`config.mk`:
```
export PLATFORM = ihp-sg13g2
export DESIGN_NAME = multicycle_pc_controller
export DESIGN_NICKNAME = d
export VERILOG_FILES = /design/src/rtl/multicycle_pc_controller.sv
export SDC_FILE = /design/constraint.sdc
export NUM_CORES = 1
export LEC_CHECK = 0
export BUFFER_PORTS_ARGS = -buffer_cell sg13g2_buf_2
export CORE_MARGIN = 25
export CORE_UTILIZATION = 55
export CTS_CLUSTER_DIAMETER = 150
export CTS_CLUSTER_SIZE = 8
export DETAILED_ROUTE_END_ITERATION = 8
export GPL_TIMING_DRIVEN = 0
export PLACE_DENSITY = 0.81
export SLEW_MARGIN = 25
export SYNTH_ARGS = -nofsm -noshare
export SYNTH_HDL_FRONTEND = slang
export SYNTH_SLANG_ARGS = --single-unit
```
`constraint.sdc`:
```
create_clock -name clk -period 1.75 [get_ports clk]
set_clock_uncertainty 0.1 [all_clocks]
set_input_delay 0.0875 -clock clk [delete_from_list [all_inputs] [get_ports clk]]
set_output_delay 0.0875 -clock clk [all_outputs]
set_load 0.005 [all_outputs]
```
`src/rtl/multicycle_pc_controller.sv`:
```
// Multi-cycle IF/ID/EX/MEM/WB sequencer for the PC-update datapath.
// Outputs decode combinationally from the current state and this cycle's ready/decoded inputs.
module multicycle_pc_controller #(
    parameter int CNT_W = 32
) (
    input  logic             clk,
    input  logic             reset,
    input  logic             is_jal,
    input  logic             is_jalr,
    input  logic             branch,
    input  logic             bcond,
    input  logic             is_load,
    input  logic             is_store,
    input  logic             is_halt,
    input  logic             imem_ready,
    input  logic             dmem_ready,
    output logic             imem_req,
    output logic             ir_write,
    output logic             dmem_read,
    output logic             dmem_write,
    output logic             reg_write,
    output logic             pc_write,
    output logic [1:0]       pc_src,
    output logic [2:0]       state,
    output logic             is_halted,
    output logic [CNT_W-1:0] retired
);

    typedef enum logic [2:0] {
        S_IF   = 3'd0,
        S_ID   = 3'd1,
        S_EX   = 3'd2,
        S_MEM  = 3'd3,
        S_WB   = 3'd4,
        S_HALT = 3'd5
    } state_t;

    state_t           cur;
    state_t           nxt;
    logic             retire;
    logic [CNT_W-1:0] cnt;

    always_ff @(posedge clk) begin
        if (reset) begin
            cur <= S_IF;
            cnt <= '0;
        end else begin
            cur <= nxt;
            if (retire)
                cnt <= cnt + CNT_W'(1);
        end
    end

    always_comb begin
        nxt        = cur;
        retire     = 1'b0;
        imem_req   = 1'b0;
        ir_write   = 1'b0;
        dmem_read  = 1'b0;
        dmem_write = 1'b0;
        reg_write  = 1'b0;
        pc_write   = 1'b0;
        pc_src     = 2'd0;
        is_halted  = 1'b0;
        case (cur)
            S_IF: begin
                imem_req = 1'b1;
                if (imem_ready) begin
                    ir_write = 1'b1;
                    nxt      = S_ID;
                end
            end
            S_ID: nxt = S_EX;
            S_EX: begin
                if (is_halt) begin
                    nxt    = S_HALT;
                    retire = 1'b1;
                end else if (branch) begin
                    pc_write = 1'b1;
                    pc_src   = {1'b0, bcond};
                    retire   = 1'b1;
                    nxt      = S_IF;
                end else if (is_load || is_store) begin
                    nxt = S_MEM;
                end else begin
                    nxt = S_WB;
                end
            end
            S_MEM: begin
                dmem_read  = is_load;
                dmem_write = is_store;
                // A load finishes in WB; anything else completes here and advances the PC.
                if (dmem_ready) begin
                    if (is_load) begin
                        nxt = S_WB;
                    end else begin
                        pc_write = 1'b1;
                        retire   = 1'b1;
                        nxt      = S_IF;
                    end
                end
            end
            S_WB: begin
                reg_write = 1'b1;
                pc_write  = 1'b1;
                retire    = 1'b1;
                pc_src    = is_jalr ? 2'd2 : (is_jal ? 2'd1 : 2'd0);
                nxt       = S_IF;
            end
            S_HALT: is_halted = 1'b1;
            default: nxt = S_IF;
        endcase
        // Reset overrides every output, independent of the registered state.
        if (reset) begin
            retire     = 1'b0;
            imem_req   = 1'b0;
            ir_write   = 1'b0;
            dmem_read  = 1'b0;
            dmem_write = 1'b0;
            reg_write  = 1'b0;
            pc_write   = 1'b0;
            pc_src     = 2'd0;
            is_halted  = 1'b0;
        end
    end

    assign state   = reset ? 3'd0 : cur;
    assign retired = reset ? '0 : cnt;

endmodule

```
==> reports/results.tsv, run 1 <==
stage	metric	value	unit
setup_path	reg2reg_slack	90	ps
run_status	status	finished clean	
clock_network	clock_latency	220	ps
yosys	synth_compound_area_frac	0.0378	
clock_network	numCtsBuffers	9	
floorplanning	core_area	0.00715	mm^2
placement	portBuffers	53	
yosys	synth_xor_area_frac	0.00351	
pwr	ir_worst_vdd	2.48	mV
sta	final_max_slew_viol_count	0	
yosys	yosysTopAreaCellShare	0.415	
global_routing	grt_max_degree	9	
sta	finalHoldViolations	0	
placement	placedCellCount	368	
yosys	syn_avg_cell_area	15.4	um^2
sta	timing.fmax	603	MHz
clock_network	clock-sinks	35	
setup_path	reg2reg_depth	10	
yosys	netlist_area	0.00413	mm^2
yosys	seq_area_frac_synth	0.415	
detailed_routing	first_pass_iters	4	
global_routing	grt_pass1_vias	2104	
setup_path	crit_path_max_fanout	8	
setup_path	critical_path.slowest_cell	dfrbpq_1	
floorplanning	initial_core_util	0.578	
setup_path	required	1760	ps
setup_path	start_kind	flip-flop	
hold_path	hp-class	in2reg	
hold_path	hold_end	cur[0]	
clock_network	cts_hold_buffers	0	
setup_path	worstSetupEndpointType	flip-flop	
final_layout	synthToLayoutAreaGrowth	24.6	%
floorplanning	nWellTaps	0	
setup_path	critical_path_class	reg2reg	
global_routing	track_usage	0.0670	
job	maxCapViolations	0	
yosys	synth_top_area_cell	dfrbpq_1	
yosys	synth_flop_cell	dfrbpq_1	
final_layout	antenna_cells	0	
setup_path	worstReg2RegStart	cur[0]	
detailed_routing	routed_wirelength	8.85	mm
pwr	p_per_area	349	mW/mm^2
sta	relSlewSlack	0.894	
sta	drv_fanout	0	
yosys	synth.mux.area_fraction	0.128	
floorplanning	die_y	137	um
placement	place.gp.congestion	0.529	
floorplanning	dieArea	0.0187	mm^2
clock_network	cts_tree	done	
sta	holdWs	63.2	ps
floorplanning	num_io_pins	55	
sta	worst_pin_slew	266	ps
sta	setup_viol_count_final	0	
floorplanning	row_count	22	
sta	fin_crit_sh	0.948	
sta	fin_crit	1660	ps
placement	dp_slack	-142	ps
global_routing	grt_overflow	0	
global_routing	antenna_found_initial	0	
yosys	synth-seq-cells	35	
clock_network	ctsLongestPathBuffers	2	
detailed_routing	drc	0	
setup_path	r2r-end	cnt[25]	
detailed_routing	drt-wirelength-per-cell	23.0	um
yosys	synth_comb_area_leader	simple AND/OR/NAND/NOR gates	
yosys	ys_types	28	
hold_path	hold_depth	3	
yosys	ys_warn_count	1	
yosys	ys_top_cells_by_area	dfrbpq_1, mux2_1, nor2_1	
detailed_routing	drt_iter0_markers	172	
pwr	p_leak	149	nW
yosys	yosys.area_share.simple	0.329	
clock_network	htree_levels	3	
setup_path	cp.arrival	1670	ps
final_layout	fill_cells	355	
detailed_routing	vias	2084	
clock_network	root_buffer	buf_4	
placement	dp_hpwl	7.04	mm
setup_path	crit_start	cur[0]	
floorplanning	chipWidth	137	um
final_layout	nets	392	
sta	setup_ws	91.5	ps
final_layout	drive_gt1_frac	0.214	
setup_path	path_cells	buf_8 > buf_2 > nor2_1 > nand2_1 > and3_1 > buf_8 > buf_16 > buf_2 > nor4_2 > mux2_1	
global_routing	grt_pass1_wl	13.6	mm
final_layout	fin_cells	384	
detailed_routing	viasPerCell	5.43	
yosys	synth_cells	268	
detailed_routing	ant_nets	0	
sta	rsz0062_at_grt	false	
setup_path	critical_path.max_stage_delay	190	ps
clock_network	clk_pin_slew_worst_paths	40	ps
hold_path	hp-start	imem_ready	
==> registers in the layout, indices dropped and copies added, names as in the netlist <==
register and count:
cur 3, cnt 32
==> layer usage <==
metal | wire [um] | up-vias | global-route usage
Metal4 | 252 | 0 | 0
Metal1 | - | 1137 | -
Metal2 | 5020 | 897 | 0.182
Metal5 | 0 | - | 0
Metal3 | 3580 | 50 | 0.0958
==> layout by cell type, fill, tap and decap left out, drive strengths merged, types with 5 or more instances in the layout <==
cell	count
a21oi	8
and2	5
buf	94
dfrbpq	35
inv	27
mux2	29
nand2	11
nand3	12
nand3b	5
nand4	9
nor2	44
nor2b	19
nor3	17
nor4	13
o21ai	6
tiehi	35
==> cells in the mapped netlist, types with 6 or more instances <==
cell type	n
nor3_1	17
a21oi_1	8
nor2b_1	19
nand3_1	12
mux2_1	28
nand2_1	11
nor2_1	44
nor4_1	9
buf_1	9
inv_1	22
dfrbpq_1	35
nand4_1	9
o21ai_1	6
==> stage by stage <==
stage | area [um^2] | TNS, ps | util | power, mW
after floorplan | 4380 | 0 | - | 1.32
final | 5150 | 0 | 0.720 | 1.79
after CTS | 5130 | 0 | 0.718 | 1.80
after global placement | 4860 | 0 | 0.680 | 1.39
after global routing | 5150 | 0 | 0.720 | 1.86
after detailed placement | 4950 | -1300 | 0.693 | 1.40
==> worst max path at each step <==
stage	endpoint	slack, ps	cells after the start
final	cnt[25]	90	10
after detailed placement	cnt[10]	-140	10
after global placement	cnt[31]	190	5
after CTS	cnt[12]	10	10
after floorplan	cnt[18]	370	8
after global routing	cnt[30]	0.5	5
==> report_power, final <==
| part | internal [mW] | total, mW | switching (mW) |
|---|---|---|---|
| clock network | 0.197 | 0.392 | 0.195 |
| registers | 1.11 | 1.12 | 0.0139 |
| logic | 0.130 | 0.283 | 0.153 |
| total | 1.43 | 1.79 | 0.362 |
==> what timing repair did <==
item                                    in CTS  in global routing
pin swaps                                    0                  3
resized for setup                            2                  4
endpoints found under the setup margin      13                 16
setup buffers                                2                  0
hold endpoints to repair                     0                  0
==> critical path, delay by kind of cell (launching register included) <==
family / cells / cell delay [ps]
and+or+nand+nor: 4 / 580
buffers and inverters: 5 / 490
DFF: 1 / 190
muxes: 1 / 180
==> cell type report <==
class                      instances  area (um^2)  share of cell area
multi-input combinational        193         2070               0.402
timing repair buffer              68          597               0.116
sequential                        35         1710               0.333
clock inverter                     5         27.2             0.00529
clock buffer                       9          131              0.0254
inverter                          22          120              0.0233
tie                               35          254              0.0494
buffer                            17          232              0.0451
==> logic make-up (layout without fill, tap and decap cells) <==
logic type | after synthesis | after routing
and+or+nand+nor | 147 | 147
other | 1 | 35
buffers and inverters | 39 | 121
DFF | 35 | 35
AOI/OAI and AO/OA | 16 | 16
muxes | 29 | 29
xor gates and xnor gates | 1 | 1
Note: power is estimated with default switching activity, not from simulation.
==> run 2, diff against run 1 <==
- BUFFER_PORTS_ARGS: -buffer_cell sg13g2_buf_2 -> -buffer_cell sg13g2_buf_1
==> reports/results.tsv, run 2 (synthesis results as in run 1) <==
stage	metric	value	unit
hold_path	hp-class	in2reg	
sta	fin_crit	1640	ps
final_layout	synthToLayoutAreaGrowth	23.2	%
detailed_routing	ant_nets	0	
final_layout	fill_cells	360	
final_layout	top_register	cnt	
setup_path	reg2reg_slack	110	ps
setup_path	start_kind	flip-flop	
sta	timing.fmax	611	MHz
floorplanning	initial_core_util	0.578	
clock_network	cts_tree	done	
clock_network	ctsLongestPathBuffers	2	
final_layout	multiInputGateArea	0.00210	mm^2
detailed_routing	viasPerCell	5.46	
detailed_routing	drt-wirelength-per-cell	23.0	um
global_routing	grt_pass1_vias	2184	
sta	setup_viol_count_final	0	
job	maxCapViolations	0	
floorplanning	dieArea	0.0187	mm^2
setup_path	cp.arrival	1650	ps
placement	portBuffers	53	
global_routing	grt_pass1_wl	13.8	mm
sta	finalHoldViolations	0	
global_routing	grt_overflow	0	
clock_network	clock-sinks	35	
detailed_routing	drc	0	
placement	place.gp.congestion	0.529	
clock_network	htree_levels	3	
floorplanning	row_count	22	
floorplanning	nWellTaps	0	
global_routing	grt_max_degree	9	
final_layout	postLayoutCoreUtil	0.712	
detailed_routing	drt_iter0_markers	115	
setup_path	worstSetupEndpointType	flip-flop	
final_layout	top_regs	cnt (32), cur (3)	
floorplanning	num_io_pins	55	
clock_network	numCtsBuffers	9	
final_layout	final_common_cell	buf_1	
pwr	p_per_area	353	mW/mm^2
sta	fin_crit_sh	0.935	
floorplanning	die_y	137	um
detailed_routing	first_pass_iters	4	
detailed_routing	routed_wirelength	8.82	mm
sta	rsz0062_at_grt	false	
global_routing	track_usage	0.0676	
sta	final_max_slew_viol_count	0	
final_layout	antenna_cells	0	
clock_network	root_buffer	buf_4	
sta	drv_fanout	0	
floorplanning	chipWidth	137	um
final_layout	nets	392	
pwr	ir_worst_vdd	2.43	mV
clock_network	clock_latency	220	ps
sta	worst_pin_slew	235	ps
setup_path	crit_path_max_fanout	8	
final_layout	drive_gt1_frac	0.0859	
setup_path	required	1760	ps
floorplanning	core_area	0.00715	mm^2
final_layout	layout_common_cells	buf_1, nor2_1, dfrbpq_1, tiehi, mux2_1	
final_layout	largest_reg_flops	32	
placement	dp_hpwl	7.13	mm
sta	holdWs	77.6	ps
final_layout	seqCellArea	0.00171	mm^2
clock_network	clk_pin_slew_worst_paths	40	ps
pwr	p_leak	150	nW
sta	relSlewSlack	0.906	
setup_path	critical_path_class	reg2reg	
run_status	status	finished clean	
global_routing	antenna_found_initial	0	
detailed_routing	vias	2095	
==> run 2: changes by cell type in the layout (fill, tap and decap cells not counted) <==
cell,before,now
nor3_2,2,5
nor4_2,4,5
buf_1,20,73
nor3_1,15,12
buf_4,9,10
nor4_1,9,8
buf_2,60,6
==> run 2: layout make-up <==
type                    instances  share of cell area
plain buffers                  17              0.0456
multi-input cells             193               0.413
inverters                      22              0.0235
clock buffers                   9              0.0257
flip-flops and latches         35               0.337
repair buffers                 68              0.0995
clock inverters                 5             0.00535
tie cells                      35              0.0499
==> run 2: per-stage QoR <==
step                TNS (ps)  power, mW  std cells  cell area [um^2]  setup slack (ps)
detailed placement     -1200       1.40        368              4860              -134
global route               0       1.87        384              5090              21.6
finish                     0       1.79        384              5090               114
floorplan                  0       1.32        302              4380               369
global placement           0       1.38        355              4760               188
CTS                        0       1.80        383              5030              11.1
==> run 2: repair_timing <==
| action | 4_1_cts | 5_1_grt |
|---|---|---|
| gates resized for setup | 3 | 8 |
| hold buffers | 0 | 0 |
| setup buffers | 1 | 1 |
| endpoints found under the setup margin | 13 | 19 |
| pin swaps | 0 | 2 |
==> run 2: path summary, 6_finish.rpt <==
check | cells past startpoint | end | from
worst max-delay path | 10 | cnt[13] | cur[2]
worst min register to register | 2 | cnt[22] | cnt[22]
worst max register to register | 10 | cnt[13] | cur[2]
worst min-delay path | 3 | cur[0] | imem_ready
==> run 2: layer usage <==
layer	global-route usage	routed length, um
Metal4	0	228
Metal5	0	0
Metal3	0.0988	3680
Metal2	0.182	4910
==> run 2: report_power, final <==
part / internal (mW) / switching (mW)
combinational: 0.126 / 0.157
clock: 0.197 / 0.196
sequential: 1.11 / 0.0133
total: 1.43 / 0.366
==> run 2: critical path: stages, from the launching register on <==
cell	delay, ps
dfrbpq_1	190
buf_8	80
buf_2	100
nand3b_1	130
nand3b_1	170
and3_1	130
buf_8	100
buf_8	80
buf_2	130
nor3_1	140
mux2_1	180
==> run 3, diff against run 2 <==
- PLACE_DENSITY: 0.81 -> default
- PLACE_DENSITY_LB_ADDON: default -> 0.12
- clock period: 1.75 -> 1.77 ns (I/O delays scaled with it)
==> reports/results.tsv, run 3 (synthesis results as in run 1) <==
stage	metric	value	unit
pwr	sw_frac_of_total	0.203	
setup_path	cp.arrival	1700	ps
hold_path	hp-class	in2reg	
pwr	p_int	1.41	mW
final_layout	top_register	cnt	
run_status	status	finished clean	
pwr	ir_worst_vdd	2.53	mV
global_routing	grt_pass1_vias	2142	
floorplanning	initial_core_util	0.578	
sta	fin_crit	1680	ps
detailed_routing	routed_wirelength	8.71	mm
pwr	pwr-share-clk	0.219	
clock_network	clk_pin_slew_worst_paths	40	ps
detailed_routing	viasPerCell	5.49	
clock_network	ctsLongestPathBuffers	2	
final_layout	largest_reg_flops	32	
setup_path	reg2reg_slack	90	ps
setup_path	start_kind	flip-flop	
sta	relSlewSlack	0.904	
pwr	p_leak	150	nW
sta	drv_fanout	0	
pwr	p_per_area	348	mW/mm^2
global_routing	antenna_found_initial	0	
final_layout	top_regs	cnt (32), cur (3)	
setup_path	critical_path.slowest_cell	dfrbpq_1	
floorplanning	core_area	0.00715	mm^2
setup_path	path_cells	buf_8 > buf_1 > nand3b_1 > nand3b_1 > and3_1 > buf_8 > buf_16 > buf_2 > nor4_2 > mux2_1	
pwr	p_sw	0.359	mW
global_routing	grt_overflow	0	
setup_path	worstSetupEndpointType	flip-flop	
final_layout	final_common_cell	buf_1	
clock_network	htree_levels	3	
placement	place.gp.congestion	0.561	
placement	placed_area	0.00486	mm^2
clock_network	clock-sinks	35	
clock_network	cts_hold_buffers	0	
detailed_routing	ant_nets	0	
final_layout	layout_common_cells	buf_1, nor2_1, dfrbpq_1, tiehi, mux2_1	
final_layout	postLayoutCoreUtil	0.712	
final_layout	drive_gt1_frac	0.0803	
global_routing	grt_pass1_wl	13.3	mm
final_layout	design_area	0.00508	mm^2
detailed_routing	drt-wirelength-per-cell	22.6	um
detailed_routing	drc	0	
final_layout	synthToLayoutAreaGrowth	23.1	%
final_layout	nets	394	
global_routing	track_usage	0.0660	
setup_path	crit_path_max_fanout	8	
detailed_routing	drt_iter0_markers	114	
sta	fin_crit_sh	0.951	
floorplanning	die_y	137	um
placement	portBuffers	53	
clock_network	root_buffer	buf_4	
floorplanning	row_count	22	
final_layout	antenna_cells	0	
setup_path	critical_path_class	reg2reg	
pwr	pwr-share-comb	0.156	
global_routing	grt_max_degree	9	
clock_network	numCtsBuffers	9	
clock_network	clock_latency	220	ps
pwr	power_frac_seq	0.625	
job	maxCapViolations	0	
setup_path	critPathBufInv	5	
sta	rsz0062_at_grt	false	
detailed_routing	first_pass_iters	4	
clock_network	cts_tree	done	
floorplanning	nWellTaps	0	
sta	worst_pin_slew	240	ps
placement	dp_hpwl	6.96	mm
floorplanning	dieArea	0.0187	mm^2
sta	timing.fmax	594	MHz
sta	final_max_slew_viol_count	0	
setup_path	critical_path.max_stage_delay	190	ps
floorplanning	chipWidth	137	um
floorplanning	num_io_pins	55	
setup_path	required	1780	ps
sta	setup_viol_count_final	0	
detailed_routing	vias	2120	
sta	finalHoldViolations	0	
setup_path	cp_top_family	simple AND/OR/NAND/NOR gates	
-- run 3: cell types whose count changed in the layout (fill, tap and decap cells not counted) --
cell	before	now
buf_1	73	75
nor3_2	5	2
nor3_1	12	15
nor2_2	0	1
nor2_1	44	43
-- run 3: routing by layer --
metal,track usage,up-vias,wire length [um]
Metal5,0,-,0
Metal4,0.00252,0,358
Metal3,0.101,53,3820
Metal2,0.168,926,4530
Metal1,-,1141,-
-- run 3: timing repair --
item	CTS	global route
pin swaps	0	2
cloned	0	0
gates resized for setup	1	6
setup buffers	1	3
endpoints found under the hold margin	0	0
setup endpoints to repair	13	17
-- run 3: layout make-up --
| class | count | area, um^2 |
|---|---|---|
| Multi-Input combinational cell | 193 | 2080 |
| Fill cell | 360 | 2060 |
| Sequential cell | 35 | 1710 |
| Timing Repair Buffer | 70 | 521 |
| Tie cell | 35 | 254 |
| Buffer | 17 | 232 |
| Clock buffer | 9 | 131 |
| Inverter | 22 | 120 |
| Clock inverter | 5 | 27.2 |
-- run 3: power by group through the flow --
stage	logic [mW]	clock network (mW)	registers, mW
6_report	0.276	0.387	1.11
5_1_grt	0.303	0.427	1.11
4_1_cts	0.267	0.398	1.11
3_5_place_dp	0.264	0	1.12
3_3_place_gp	0.247	0	1.12
2_1_floorplan	0.192	0	1.12
-- run 3: metrics by stage --
stage	power, mW	setup WS, ps	TNS (ps)	cells	hold WS (ps)
after global placement	1.37	160	0	355	208
final	1.77	86.7	0	386	68.5
after global routing	1.84	4.35	0	386	81.8
after floorplan	1.31	389	0	302	135
after CTS	1.77	5.97	0	383	59.9
after detailed placement	1.38	-81.5	-627	368	216
-- run 3: path summary, 6_finish.rpt --
| check | cells past startpoint | from | to |
|---|---|---|---|
| worst max-delay path | 10 | cur[2] | cnt[25] |
| worst min-delay path | 3 | imem_ready | cur[0] |
| worst max register to register | 10 | cur[2] | cnt[25] |
| worst min register to register | 2 | cnt[22] | cnt[22] |
-- run 3: tightest hold or removal path: stages --
cell and delay [ps]:
buf_1 60, nor2_1 100, a221oi_1 100
